**config.mk**
```make
export PLATFORM = asap7
export DESIGN_NAME = serial_word_queue_flat
export DESIGN_NICKNAME = d
export VERILOG_FILES = /design/src/rtl/serial_word_queue_if.sv /design/src/rtl/serial_word_queue.sv /design/src/flat_wrapper.sv
export SDC_FILE = /design/constraint.sdc
export NUM_CORES = 1
export LEC_CHECK = 0
export BUFFER_PORTS_ARGS = -buffer_cell BUFx2_ASAP7_75t_R
export CORE_MARGIN = 1.2
export CORE_UTILIZATION = 38
export CORNER = TC
export CTS_BUF_LIST = BUFx16f_ASAP7_75t_R
export CTS_CLUSTER_SIZE = 8
export DETAILED_ROUTE_END_ITERATION = 16
export GPL_TIMING_DRIVEN = 0
export PLACE_DENSITY = 0.64
export SLEW_MARGIN = 0
export SYNTH_ARGS = -nofsm -noshare
export SYNTH_HDL_FRONTEND = slang
export SYNTH_SLANG_ARGS = --single-unit
```
**constraint.sdc**
```tcl
# times in ps, capacitances in fF
create_clock -name clock1M -period 355 [get_ports clock1M]
set_input_delay 53.25 -clock clock1M [delete_from_list [all_inputs] [get_ports clock1M]]
set_output_delay 53.25 -clock clock1M [all_outputs]
set_load 1 [all_outputs]
```
**src/rtl/serial_word_queue_if.sv**
```systemverilog
// Signal bundle between a serial word producer/consumer and serial_word_queue.
// The queue side uses the slave modport; the environment driving strobes uses master.
interface serial_word_queue_if #(
   parameter int DEPTH = 8
);
   localparam int CW = $clog2(DEPTH) + 1;

   // Strobe semantics: write_in and dequeue_in are level inputs; the queue acts once on
   // each 0->1 transition it samples, so holding a strobe high never repeats the action.
   logic          data_in;
   logic          write_in;
   logic          dequeue_in;
   logic          data_out;
   logic          data_valid;
   logic          status_out;
   logic          full;
   logic [CW-1:0] count;
   logic          overflow;
   logic          fsm_state;

   modport master (
      output data_in, write_in, dequeue_in,
      input  data_out, data_valid, status_out, full, count, overflow, fsm_state
   );

   modport slave (
      input  data_in, write_in, dequeue_in,
      output data_out, data_valid, status_out, full, count, overflow, fsm_state
   );
endinterface

```
**src/rtl/serial_word_queue.sv**
```systemverilog
// Serial-in/serial-out word queue: MSB-first deserializer, DEPTH-entry FIFO, timed serializer.
// Optional trailing even-parity bit on replay when SERIAL_WORD_QUEUE_PARITY_EN is defined.
module serial_word_queue #(
   parameter int WIDTH      = 8,
   parameter int DEPTH      = 8,
   parameter int BIT_CYCLES = 10
) (
   input  logic                clock1M,
   input  logic                reset,
   serial_word_queue_if.slave  bus
);

   localparam int AW  = $clog2(DEPTH);
   localparam int CW  = AW + 1;
   localparam int BCW = $clog2(WIDTH + 1);
   localparam int CCW = $clog2(BIT_CYCLES + 1);
`ifdef SERIAL_WORD_QUEUE_PARITY_EN
   localparam int SW  = WIDTH + 1;
`else
   localparam int SW  = WIDTH;
`endif
   localparam int SIW = $clog2(SW + 1);

   localparam logic [CW-1:0]  DEPTH_C   = CW'(DEPTH);
   localparam logic [BCW-1:0] BIT_LAST  = BCW'(WIDTH - 1);
   localparam logic [CCW-1:0] CYC_LAST  = CCW'(BIT_CYCLES - 1);
   localparam logic [SIW-1:0] SLOT_LAST = SIW'(SW - 1);

   typedef enum logic {
      IDLE  = 1'b0,
      SHIFT = 1'b1
   } ser_state_t;

   ser_state_t state, next_state;

   logic             write_q, deq_q;
   logic             write_rise, deq_rise;
   logic [WIDTH-2:0] asm_reg;
   logic [BCW-1:0]   bit_cnt;
   logic [WIDTH-1:0] next_word;
   logic             word_done;

   logic [WIDTH-1:0] mem [DEPTH];
   logic [AW-1:0]    wr_ptr, rd_ptr;
   logic [CW-1:0]    count_r;
   logic             full_c, not_empty;
   logic             push, pop;
   logic             overflow_r;
   logic [WIDTH-1:0] head;
   logic [SW-1:0]    load_word;

   logic [SW-1:0]    shift_reg;
   logic [CCW-1:0]   cyc_cnt;
   logic [SIW-1:0]   slot;
   logic             last_cycle;
   logic             data_out_c, data_valid_c;

   // ---------------- strobe edge detection ----------------
   always_ff @(posedge clock1M or negedge reset) begin
      if (!reset) begin
         write_q <= 1'b0;
         deq_q   <= 1'b0;
      end else begin
         write_q <= bus.write_in;
         deq_q   <= bus.dequeue_in;
      end
   end

   assign write_rise = bus.write_in & ~write_q;
   assign deq_rise   = bus.dequeue_in & ~deq_q;

   // ---------------- deserializer ----------------
   // Only WIDTH-1 bits are stored; the final bit completes the word straight from data_in.
   assign next_word = {asm_reg, bus.data_in};
   assign word_done = write_rise && (bit_cnt == BIT_LAST);

   always_ff @(posedge clock1M or negedge reset) begin
      if (!reset) begin
         asm_reg <= '0;
         bit_cnt <= '0;
      end else if (write_rise) begin
         asm_reg <= next_word[WIDTH-2:0];
         bit_cnt <= word_done ? '0 : bit_cnt + 1'b1;
      end
   end

   // ---------------- FIFO ----------------
   // Full is judged on the pre-update count, so a same-cycle pop cannot make room for a push.
   assign full_c    = (count_r == DEPTH_C);
   assign not_empty = (count_r != '0);
   assign push      = word_done && !full_c;
   assign pop       = (state == IDLE) && deq_rise && not_empty;
   assign head      = mem[rd_ptr];

   always_ff @(posedge clock1M) begin
      if (push) begin
         mem[wr_ptr] <= next_word;
      end
   end

   always_ff @(posedge clock1M or negedge reset) begin
      if (!reset) begin
         wr_ptr     <= '0;
         rd_ptr     <= '0;
         count_r    <= '0;
         overflow_r <= 1'b0;
      end else begin
         if (push) begin
            wr_ptr <= wr_ptr + 1'b1;
         end
         if (pop) begin
            rd_ptr <= rd_ptr + 1'b1;
         end
         unique case ({push, pop})
            2'b10:   count_r <= count_r + 1'b1;
            2'b01:   count_r <= count_r - 1'b1;
            default: count_r <= count_r;
         endcase
         if (word_done && full_c) begin
            overflow_r <= 1'b1;
         end
      end
   end

`ifdef SERIAL_WORD_QUEUE_PARITY_EN
   assign load_word = {head, ^head};
`else
   assign load_word = head;
`endif

   // ---------------- serializer datapath ----------------
   assign last_cycle = (state == SHIFT) && (cyc_cnt == CYC_LAST) && (slot == SLOT_LAST);

   always_ff @(posedge clock1M or negedge reset) begin
      if (!reset) begin
         shift_reg <= '0;
         cyc_cnt   <= '0;
         slot      <= '0;
      end else if (pop) begin
         shift_reg <= load_word;
         cyc_cnt   <= '0;
         slot      <= '0;
      end else if (state == SHIFT) begin
         if (cyc_cnt == CYC_LAST) begin
            cyc_cnt   <= '0;
            shift_reg <= {shift_reg[SW-2:0], 1'b0};
            slot      <= slot + 1'b1;
         end else begin
            cyc_cnt <= cyc_cnt + 1'b1;
         end
      end
   end

   // ---------------- serializer FSM ----------------
   always_ff @(posedge clock1M or negedge reset) begin
      if (!reset) begin
         state <= IDLE;
      end else begin
         state <= next_state;
      end
   end

   always_comb begin
      next_state = state;
      unique case (state)
         IDLE:    if (pop) next_state = SHIFT;
         SHIFT:   if (last_cycle) next_state = IDLE;
         default: next_state = IDLE;
      endcase
   end

   always_comb begin
      data_out_c   = 1'b0;
      data_valid_c = 1'b0;
      if (state == SHIFT) begin
         data_valid_c = 1'b1;
         data_out_c   = shift_reg[SW-1];
      end
   end

   assign bus.data_out   = data_out_c;
   assign bus.data_valid = data_valid_c;
   assign bus.status_out = not_empty;
   assign bus.full       = full_c;
   assign bus.count      = count_r;
   assign bus.overflow   = overflow_r;
   assign bus.fsm_state  = state;

endmodule

```
**src/flat_wrapper.sv**
```systemverilog
// flat-port wrapper written by rule: the top's interface ports become plain ports
module serial_word_queue_flat 
#(
   parameter int WIDTH      = 8,
   parameter int DEPTH      = 8,
   parameter int BIT_CYCLES = 10
)
  (clock1M, reset, bus_data_in, bus_write_in, bus_dequeue_in, bus_data_out, bus_data_valid, bus_status_out, bus_full, bus_count, bus_overflow, bus_fsm_state);
  serial_word_queue_if #(.DEPTH(DEPTH)) bus_i ();
  input  logic clock1M;
  input  logic reset;
  input wire logic [$bits(bus_i.data_in)-1:0] bus_data_in;
  input wire logic [$bits(bus_i.write_in)-1:0] bus_write_in;
  input wire logic [$bits(bus_i.dequeue_in)-1:0] bus_dequeue_in;
  output wire logic [$bits(bus_i.data_out)-1:0] bus_data_out;
  output wire logic [$bits(bus_i.data_valid)-1:0] bus_data_valid;
  output wire logic [$bits(bus_i.status_out)-1:0] bus_status_out;
  output wire logic [$bits(bus_i.full)-1:0] bus_full;
  output wire logic [$bits(bus_i.count)-1:0] bus_count;
  output wire logic [$bits(bus_i.overflow)-1:0] bus_overflow;
  output wire logic [$bits(bus_i.fsm_state)-1:0] bus_fsm_state;
  assign bus_i.data_in = bus_data_in;
  assign bus_i.write_in = bus_write_in;
  assign bus_i.dequeue_in = bus_dequeue_in;
  assign bus_data_out = bus_i.data_out;
  assign bus_data_valid = bus_i.data_valid;
  assign bus_status_out = bus_i.status_out;
  assign bus_full = bus_i.full;
  assign bus_count = bus_i.count;
  assign bus_overflow = bus_i.overflow;
  assign bus_fsm_state = bus_i.fsm_state;
  serial_word_queue #(.WIDTH(WIDTH), .DEPTH(DEPTH), .BIT_CYCLES(BIT_CYCLES)) u_core (.clock1M(clock1M), .reset(reset), .bus(bus_i));
endmodule
```
==> key figures, run 1 <==
Logic synthesis
  – Synthesized instance count: approximately 530
  – Count of synthesis-stage warnings from yosys: 1
  – Ys flop type: DFFHQNx1_ASAP7_75t_R
  – Synthesized area per cell: between 0.1 and 0.15 um^2
  – Post-synthesis sequential element count: about 110
  – Post-synthesis share of cell area spent on full adders, half adders and majority gates: 0.2770%
  – Yosys cell types: 34
  – Fraction of the mapped netlist area in simple logic gates: between 20% and 30%
  – Netlist area before placement: 73.69 um^2
  – Main combinational cell family by area after synthesis: compound AO/OA/AOI/OAI gates
  – Synthesized-area fraction occupied by ao, oa, aoi and oai cells: between 20 and 25%
  – Fraction of registers with async set or reset after synthesis: 39.05%
  – Post-synthesis sequential area ratio: 46.42%
  – Xor-xnor portion of the synthesized cell area: 2.612%

Global routing
  – Combined global-route utilization of all metal layers: 6.648%
  – Maximum number of pins on one net before global-route repair: 42
  – Number of global-route vias before repair: between 4,000 and 5,000
  – Global-route wire length before repair: around 2200 um
  – GRT Residual Overflow: 0

Timing
  – Remaining max-slew budget at the tightest pin: between 40% and 50%
  – Transition time of the tightest slew-check pin: between 150 and 200 ps
  – Max Clk Rate: 3015 MHz
  – Clock period minus worst slack: roughly 330 ps
  – Setup repair after global routing missed its margin: no
  – Post-route fraction of the period consumed by the critical path: 93.42%
  – Post-route setup TNS: 0 ps
  – Number of hold violations in the final report: 0
  – Setup-violating endpoint count in the final report: 0
  – Worst hold slack: a little under 9 ps
  – Post-route clock skew: between 4 and 5 ps
  – Final Max Slew Viols: 0

Clock tree
  – H-tree depth: 3
  – Clock-pin slew on the worst setup and hold paths: around 13 ps
  – Worst-case clock buffer depth: 2
  – Hold buffer count at cts: 0
  – Clock latency of the later-clocked register in the worst-skew pair: roughly 49 ps
  – CTS buffer count: 9
  – # Post-CTS Setup Buffers: 0
  – Clock sink total: roughly 110
  – CTS tree: done
  – CTS-repair resized insts: 0
  – Root buffer cell: BUFx16f_ASAP7_75t_R

Critical path
  – Startpoint type of the worst setup path: flip-flop
  – Library cell contributing the largest single delay on the critical path: DFFASRHQNx1_ASAP7_75t_R
  – Crit Path Class: reg2reg
  – Slowest cell delay on critical path: 58 ps
  – Endpoint required time on the critical path: around 390 ps
  – Critical path buffer and inverter count: 2
  – Highest fanout seen on the critical path: 8
  – CP cell instances: BUFx6f, NAND2x2, OR5x1, OA21x2, BUFx2, FAx1, NOR2x1, AO32x1, XNOR2x2
  – Element type at the critical path end: flip-flop
  – Arrival time at the worst endpoint: 362 ps
  – Top cell family by delay on the critical path: simple AND/OR/NAND/NOR gates

Floorplan
  – Initial core utilization: 38.56%
  – Die area: 266.5 um^2
  – DIE HEIGHT: between 15 and 20 um
  – Area of the core: between 150 and 200 um^2
  – Rows: 51
  – Top-level port count: 15
  – Die span in x: between 15 and 20 um

Layout
  – Most frequent standard cell in the layout excluding fill and tap cells: AND2x2_ASAP7_75t_R
  – Share of the core filled with cells: 43.33%
  – Filler Cells Inserted: ~900
  – Max FFs per register: between 60 and 70
  – Leading cell types in the layout, fill and taps excluded: AND2x2_ASAP7_75t_R (65), DFFHQNx1_ASAP7_75t_R (64), AOI21x1_ASAP7_75t_R (57), INVx1_ASAP7_75t_R (55), BUFx2_ASAP7_75t_R (48)
  – Final-stage net count: between 500 and 600
  – Share of layout cells above drive strength 1: approximately a third
  – Syn-to-layout area delta: 12.37%
  – Antenna diode count: 0

Run status
  – Result of the run: complete, no violations

Placement
  – HPWL reported at the end of detailed placement: 1013 um
  – Routability congestion estimate from global placement: 0.5612
  – PortBufs: 13

Routing
  – Remaining antenna violation count after routing: 0
  – Total via count in the routed design: between 4,000 and 5,000
  – Overall routed net length: 1375 um
  – Average via count per standard cell: 6.858
  – Detailed Route Iter0 Violations: about 140
  – First-pass DRT Iterations: 4
  – Remaining DRCs: 0
  – Post-DR wirelength/cell: roughly 2.0 um

Power
  – PwrDens: 17,220 nW/um^2
  – Maximum resistive drop on vdd: 5.497 mV
  – Leak: a little under 0.07 uW

Run
  – Max-cap violation count: 0

Min path
  – Class of the tightest hold or removal check: in2reg
-- cell type report --
cell class | instances | area (um^2) | area share, %
multi-input cells | 325 | 33.94 | 40.99
clock buffers | 9 | 2.887 | 3.487
clock inverters | 7 | 0.5540 | 0.6691
repair buffers | 13 | 0.9477 | 1.145
plain buffers | 39 | 3.018 | 3.645
inverters | 56 | 2.479 | 2.993
flip-flops and latches | 105 | 34.20 | 41.31
well taps | 102 | 2.974 | 3.592
tie cells | 41 | 1.793 | 2.166
-- cell usage after synthesis, types with 6 or more instances --
library cell              n  area, um^2
AND2x2_ASAP7_75t_R       65       5.686
DFFHQNx1_ASAP7_75t_R     64       18.66
AOI21x1_ASAP7_75t_R      57       6.648
INVx1_ASAP7_75t_R        54       2.362
DFFASRHQNx1_ASAP7_75t_R  41       15.54
NAND2x1_ASAP7_75t_R      39       3.412
BUFx2_ASAP7_75t_R        35       2.552
OA211x2_ASAP7_75t_R      32       3.732
AO21x1_ASAP7_75t_R       20       1.750
AND3x1_ASAP7_75t_R       15       1.312
OR3x1_ASAP7_75t_R        15       1.312
OA21x2_ASAP7_75t_R       14       1.429
XNOR2x2_ASAP7_75t_R      11       1.764
OAI21x1_ASAP7_75t_R      10       1.166
AO221x1_ASAP7_75t_R       7       1.021
NOR2x1_ASAP7_75t_R        7      0.6124
OR5x1_ASAP7_75t_R         7      0.8165
OR4x1_ASAP7_75t_R         6      0.6124
-- per-stage QoR --
step | power [uW] | worst slack (ps) | std cells | area, um^2
after floorplan | 1027 | 43.76 | 566 | 75.44
after global placement | 1101 | 22.12 | 681 | 79.36
after detailed placement | 1111 | 14.16 | 681 | 79.36
after CTS | 1430 | 20.89 | 697 | 82.80
after global routing | 1475 | 12.91 | 697 | 82.80
final | 1426 | 23.37 | 697 | 82.80
-- cells by family (layout without fill, tap and decap cells) --
kind of cell    count (synthesis)  count (layout)
fa+ha+maj                       1               1
flops                         105             105
compound gates                146             146
simple gates                  166             166
xor+xnor                       12              12
other cells                     1              41
buf+inv                        95             124
-- report_power, final --
part	leakage, uW	total (uW)	internal, uW	switching [uW]
sequential	0.0210	592	516	75.1
combinational	0.0433	511	244	267
clock	0.00522	323	183	140
-- layer usage --
| layer | vias to the layer above | GRT usage (%) | wire length (um) |
|---|---|---|---|
| M7 | - | 0 | 0 |
| M6 | 0 | 0 | 2 |
| M2 | 2699 | 15.61 | 565 |
| M5 | 2 | 1.168 | 20 |
| M4 | 21 | 2.363 | 107 |
| M3 | 204 | 13.22 | 680 |
| M1 | 1854 | - | - |
-- path summary, 6_finish.rpt --
kind                             startpoint                   to  slack, ps  depth (start not counted)
hold reg to reg            u_core.mem[3][1]     u_core.mem[3][1]         52                          1
max in group asynchronous             reset    u_core.asm_reg[5]        274                          1
setup / recovery             u_core.write_q  u_core.bus.count[2]         23                          9
hold / removal               bus_dequeue_in         u_core.deq_q          9                          1
min in group asynchronous             reset    u_core.cyc_cnt[1]         36                          1
setup reg to reg             u_core.write_q  u_core.bus.count[2]         23                          9
No activity file was read; power rests on OpenSTA's default activity.
==> run 2: changes to the inputs <==
--- a/config.mk
+++ b/config.mk
@@ -14,6 +14,7 @@
 export DETAILED_ROUTE_END_ITERATION = 16
 export GPL_TIMING_DRIVEN = 0
 export PLACE_DENSITY = 0.64
+export SETUP_SLACK_MARGIN = 50.0
 export SLEW_MARGIN = 0
 export SYNTH_ARGS = -nofsm -noshare
 export SYNTH_HDL_FRONTEND = slang
==> run 2 against run 1 <==
Net effect: first-iteration DRC count is 30% lower; largest cell class is now multi-input combinational cells; cell area is 1.4% higher; critical path depth stayed put; sequential power is 0.8% lower; total power is 0.79% higher; register-to-register slack better by 20 ps; critical endpoint unchanged; die area stayed put; worst hold slack worse by 2.1 ps; clock power hardly changed.
==> key figures, run 2 (same netlist as run 1, synthesis figures left out) <==
Critical path
  – Count of cells along the worst register-to-register path: 9
  – Crit Path Class: reg2reg
  – Arrival time at the worst endpoint: roughly 340 ps
  – Endpoint required time on the critical path: between 300 and 400 ps
  – Register-to-register path setup slack: 44 ps
  – Element type at the critical path end: flip-flop
  – Startpoint of the most critical register-to-register path: u_core.write_q
  – Startpoint type of the worst setup path: flip-flop
  – RR Endpoint: u_core.bus.count[2]
  – Highest fanout seen on the critical path: 4

Clock tree
  – H-tree depth: 3
  – Clock sink total: around 110
  – Clock-pin slew on the worst setup and hold paths: roughly 14 ps
  – Root buffer cell: BUFx16f_ASAP7_75t_R
  – CTS tree: done
  – Clock latency of the later-clocked register in the worst-skew pair: 50 ps
  – Worst-case clock buffer depth: 2
  – CTS buffer count: 9

Layout
  – Area of all placed cells without fillers: roughly 84 um^2
  – Area of the multi-input gates: around 34 um^2
  – Final-stage net count: about 600
  – Most frequent standard cell in the layout excluding fill and tap cells: AND2x2_ASAP7_75t_R
  – Share of layout cells above drive strength 1: 34.83%
  – Antenna diode count: 0
  – Filler Cells Inserted: just under 900
  – Leading cell types in the layout, fill and taps excluded: AND2x2_ASAP7_75t_R (65), DFFHQNx1_ASAP7_75t_R (64), AOI21x1_ASAP7_75t_R (57), INVx1_ASAP7_75t_R (55), BUFx2_ASAP7_75t_R (45)
  – Syn-to-layout area delta: 13.93%
  – Max FFs per register: 64
  – Total area of sequential cells: approximately 34 um^2

Min path
  – Min-delay src: bus_write_in
  – Hold path cells: 1
  – Class of the tightest hold or removal check: in2reg
  – Worst Hold End: u_core.write_q

Timing
  – Clock period minus worst slack: around 310 ps
  – Final Max Slew Viols: 0
  – Post-route fraction of the period consumed by the critical path: between 80% and 90%
  – Max Clk Rate: around 3200 MHz
  – Setup-violating endpoint count in the final report: 0
  – Minimum setup slack in the final design: about 44 ps
  – Post-route setup TNS: 0 ps
  – Number of hold violations in the final report: 0
  – Post-route clock skew: ~5.3 ps
  – Transition time of the tightest slew-check pin: approximately 190 ps
  – Worst hold slack: between 6 and 7 ps
  – Setup repair after global routing missed its margin: yes
  – Remaining max-slew budget at the tightest pin: between 40% and 50%

Power
  – Clock network fraction of total power: around 22%
  – Switching share of total power: 33.85%
  – Leak: 0.07046 uW
  – Int Power: between 900 and 1000 uW
  – Total Power: ~1400 uW
  – Reg power frac: between 40% and 50%
  – Power spent charging and discharging nets: a little under 500 uW
  – Maximum resistive drop on vdd: 4.721 mV
  – PwrDens: ~17,000 nW/um^2
  – Part of the total power dissipated in combinational logic: between 30 and 40%

Floorplan
  – Top-level port count: 15
  – Area of the core: between 150 and 200 um^2
  – DIE HEIGHT: 16.33 um
  – Initial core utilization: ~39%
  – Die span in x: ~16 um
  – Rows: between 50 and 60
  – Die area: around 270 um^2

Routing
  – Average via count per standard cell: 6.885
  – M4 wire len: 109 um
  – Overall routed net length: 1393 um
  – Detailed Route Iter0 Violations: 100
  – First-pass DRT Iterations: 4
  – Total via count in the routed design: approximately 4,800
  – Remaining DRCs: 0
  – Remaining antenna violation count after routing: 0
  – Length of routed wiring on M2: 561 um
  – M3 wire len: roughly 700 um
  – Post-DR wirelength/cell: about 2.0 um

Global routing
  – Maximum number of pins on one net before global-route repair: between 40 and 50
  – Number of global-route vias before repair: about 4,600
  – Global-route wire length before repair: roughly 2300 um
  – GRT Residual Overflow: 0
  – Combined global-route utilization of all metal layers: 6.729%

Placement
  – PortBufs: 13
  – Dpl ws: 26.10 ps
  – Routability congestion estimate from global placement: around 0.57
  – Placed inst area: ~80 um^2
  – HPWL reported at the end of detailed placement: 1004 um

Run status
  – Result of the run: complete, no violations

Run
  – Max-cap violation count: 0
==> run 2: how the worst max path moves through the flow <==
stage                              from  cells past startpoint             endpoint
finish                   u_core.write_q                      9  u_core.bus.count[2]
detailed placement    u_core.bit_cnt[0]                      5     u_core.mem[1][4]
floorplan           u_core.bus.count[2]                      9  u_core.bus.count[2]
global route             u_core.write_q                      9  u_core.bus.count[2]
global placement           bus_write_in                      6     u_core.mem[1][4]
CTS                      u_core.write_q                      9  u_core.bus.count[2]
==> run 2: power groups by stage <==
stage | Combinational [uW] | Sequential, uW | Clock (uW)
after detailed placement | 510 | 600 | 0
after CTS | 527 | 587 | 326
final | 528 | 587 | 322
after global routing | 554 | 594 | 337
after floorplan | 437 | 589 | 0
after global placement | 503 | 598 | 0
==> run 2: final cells by class <==
| class | instances | area share [%] |
|---|---|---|
| tie | 41 | 2.136 |
| buffer | 39 | 3.647 |
| multi-input combinational | 325 | 41.00 |
| sequential | 105 | 40.74 |
| clock inverter | 7 | 0.8857 |
| tap | 102 | 3.543 |
| timing repair buffer | 18 | 1.650 |
| inverter | 56 | 2.952 |
| clock buffer | 9 | 3.439 |
==> run 2: metal layers <==
layer	up-vias	GRT usage, %	part of all wire [%]
M3	202	13.79	50
M7	-	0	0
M4	21	2.127	7.8
M1	1863	-	-
M2	2745	15.59	40
M5	2	1.137	1.2
M6	0	0	0
==> run 2: repair_timing <==
action                     4_1_cts  5_1_grt
pin swaps                        2        0
setup endpoints to repair       30       15
setup buffers                    5        0
gates resized for setup          4        1
hold buffers                     0        0
==> run 2: worst max-delay path: stages (launching register included) <==
cell and delay [ps]:
DFFASRHQNx1_ASAP7_75t_R 58, BUFx6f_ASAP7_75t_R 21, NAND2x2_ASAP7_75t_R 9, OR5x1_ASAP7_75t_R 44
OA21x2_ASAP7_75t_R 28, BUFx3_ASAP7_75t_R 21, FAx1_ASAP7_75t_R 29, NOR2x1_ASAP7_75t_R 15
AO32x1_ASAP7_75t_R 36, XNOR2x2_ASAP7_75t_R 30
==> run 2: through the flow <==
step                utilization (%)  instances
global route                  43.93        702
finish                        43.93        702
detailed placement            41.54        681
CTS                           43.84        702
floorplan                         -        566
global placement              41.54        681
==> run 3: changes to the inputs <==
--- a/config.mk
+++ b/config.mk
@@ -13,7 +13,6 @@
 export CTS_CLUSTER_SIZE = 8
 export DETAILED_ROUTE_END_ITERATION = 16
 export GPL_TIMING_DRIVEN = 0
-export PLACE_DENSITY = 0.64
 export SETUP_SLACK_MARGIN = 50.0
 export SLEW_MARGIN = 0
 export SYNTH_ARGS = -nofsm -noshare
==> run 3 against run 2 <==
Net effect: cell count up 0.14%; die area unchanged; total power up 1.2%; register-to-register slack better by 4 ps; routed wire length up 1.7%.
==> key figures, run 3 (same netlist as run 1, synthesis figures left out) <==
Run status
  – Result of the run: complete, no violations

Timing
  – Max Clk Rate: between 3000 and 4000 MHz
  – Post-route fraction of the period consumed by the critical path: 86.61%
  – Number of hold violations in the final report: 0
  – Transition time of the tightest slew-check pin: between 150 and 200 ps
  – Setup repair after global routing missed its margin: yes
  – Minimum setup slack in the final design: between 40 and 50 ps
  – Clock period minus worst slack: 307.5 ps
  – Worst hold slack: around 7.9 ps
  – Post-route clock skew: between 4 and 5 ps
  – Post-route setup TNS: 0 ps
  – Remaining max-slew budget at the tightest pin: 39.87%
  – Final Max Slew Viols: 0
  – Setup-violating endpoint count in the final report: 0

Critical path
  – Top cell family by delay on the critical path: simple AND/OR/NAND/NOR gates
  – Element type at the critical path end: flip-flop
  – Library cell contributing the largest single delay on the critical path: DFFASRHQNx1_ASAP7_75t_R
  – CP most frequent cell: BUFx6f_ASAP7_75t_R
  – Arrival time at the worst endpoint: 339 ps
  – Count of cells along the worst register-to-register path: 9
  – Startpoint type of the worst setup path: flip-flop
  – Endpoint required time on the critical path: between 300 and 400 ps
  – Register-to-register path setup slack: approximately 48 ps
  – Critical path buffer and inverter count: 2
  – Startpoint of the most critical register-to-register path: u_core.write_q
  – Highest fanout seen on the critical path: 4
  – CP cell instances: BUFx6f, NAND2x2, OR5x1, OA21x2, BUFx6f, FAx1, NOR2x1, AO32x1, XNOR2x2
  – RR Endpoint: u_core.bus.count[2]
  – Crit Path Class: reg2reg
  – WP depth: 9
  – Slowest cell delay on critical path: 58 ps

Clock tree
  – H-tree depth: 3
  – Worst-case clock buffer depth: 2
  – Root buffer cell: BUFx16f_ASAP7_75t_R
  – CTS tree: done
  – Clock-pin slew on the worst setup and hold paths: about 13 ps
  – Clock latency of the later-clocked register in the worst-skew pair: 50 ps
  – CTS buffer count: 9
  – Hold buffer count at cts: 0
  – Clock sink total: around 110

Routing
  – Overall routed net length: between 1000 and 1500 um
  – First-pass DRT Iterations: 4
  – Total via count in the routed design: around 4,800
  – Remaining antenna violation count after routing: 0
  – Post-DR wirelength/cell: between 2 and 2.5 um
  – Detailed Route Iter0 Violations: 78
  – Average via count per standard cell: about 6.8
  – Remaining DRCs: 0

Power
  – Leak: 0.07106 uW
  – PwrDens: around 17,000 nW/um^2
  – Maximum resistive drop on vdd: about 5.0 mV

Min path
  – Worst Hold End: u_core.write_q
  – Hold path cells: 1
  – Class of the tightest hold or removal check: in2reg
  – Min-delay src: bus_write_in

Placement
  – Placed inst area: 79.37 um^2
  – Number of placed instances, taps included: ~680
  – Dpl ws: around 23 ps
  – HPWL reported at the end of detailed placement: between 1000 and 1500 um
  – PortBufs: 13
  – Routability congestion estimate from global placement: ~0.57

Run
  – Max-cap violation count: 0

Layout
  – Filler Cells Inserted: ~950
  – Share of layout cells above drive strength 1: about a third
  – Syn-to-layout area delta: 14.09%
  – Antenna diode count: 0
  – Leading cell types in the layout, fill and taps excluded: AND2x2_ASAP7_75t_R (65), DFFHQNx1_ASAP7_75t_R (64), AOI21x1_ASAP7_75t_R (57), INVx1_ASAP7_75t_R (56), BUFx2_ASAP7_75t_R (45)
  – Most frequent standard cell in the layout excluding fill and tap cells: AND2x2_ASAP7_75t_R
  – Final-stage net count: about 600
  – Final cell count without fillers: about 700
  – Max FFs per register: 64
  – Area of all placed cells without fillers: roughly 84 um^2

Floorplan
  – Initial core utilization: 38.56%
  – Die area: between 200 and 300 um^2
  – DIE HEIGHT: ~16 um
  – Die span in x: around 16 um
  – Rows: between 50 and 60
  – Top-level port count: 15
  – Area of the core: approximately 190 um^2

Global routing
  – Maximum number of pins on one net before global-route repair: 42
  – Combined global-route utilization of all metal layers: under 10%
  – GRT Residual Overflow: 0
  – Global-route wire length before repair: 2310 um
  – Number of global-route vias before repair: between 4,000 and 5,000
[run 3: cell count changes in the layout (fill, tap and decap cells not counted)]
| cell | delta |
|---|---|
| INVx5_ASAP7_75t_R | -1 |
| INVx4_ASAP7_75t_R | +1 |
| BUFx6f_ASAP7_75t_R | +1 |
| BUFx16f_ASAP7_75t_R | +1 |
| CKINVDCx5p33_ASAP7_75t_R | -1 |
| INVx2_ASAP7_75t_R | -1 |
| INVx1_ASAP7_75t_R | +1 |
[run 3: where the power goes]
| part | switching, uW | internal [uW] |
|---|---|---|
| combinational | 278 | 255 |
| clock | 136 | 198 |
| sequential | 70.6 | 516 |
[run 3: per-stage QoR]
step | power, uW | utilization (%)
after floorplan | 1027 | -
after global placement | 1103 | 41.54
after detailed placement | 1112 | 41.54
after CTS | 1458 | 43.89
after global routing | 1505 | 43.99
final | 1454 | 43.99
[run 3: worst max path at each step]
stage | from | endpoint | slack, ps
2_1_floorplan | u_core.bus.count[2] | u_core.bus.count[2] | 52
3_3_place_gp | bus_write_in | u_core.mem[1][4] | 29
3_5_place_dp | u_core.bit_cnt[0] | u_core.mem[1][1] | 23
4_1_cts | u_core.write_q | u_core.bus.count[2] | 46
5_1_grt | u_core.write_q | u_core.bus.count[2] | 37
6_report | u_core.write_q | u_core.bus.count[2] | 48
[run 3: per-layer routing]
| metal | wire, um | global-route usage (%) | vias to the layer above |
|---|---|---|---|
| M6 | 0 | 0 | 0 |
| M2 | 583 | 15.91 | 2708 |
| M4 | 88 | 1.964 | 18 |
| M1 | - | - | 1865 |
| M3 | 727 | 14.08 | 179 |
| M7 | 0 | 0 | - |
| M5 | 18 | 1.229 | 0 |
[run 3: layout make-up]
cell class,instances,area [um^2],area share (%)
multi-input cells,325,34.42,40.95
flip-flops and latches,105,34.20,40.69
clock buffers,10,3.208,3.815
plain buffers,39,3.120,3.711
well taps,102,2.974,3.538
inverters,56,2.479,2.948
tie cells,41,1.793,2.133
repair buffers,19,1.473,1.752
clock inverters,6,0.3937,0.4683
[run 3: repair_timing]
action	4_1_cts	5_1_grt
gates resized for setup	4	2
setup buffers	6	0
setup endpoints to repair	25	19
pin swaps	2	0
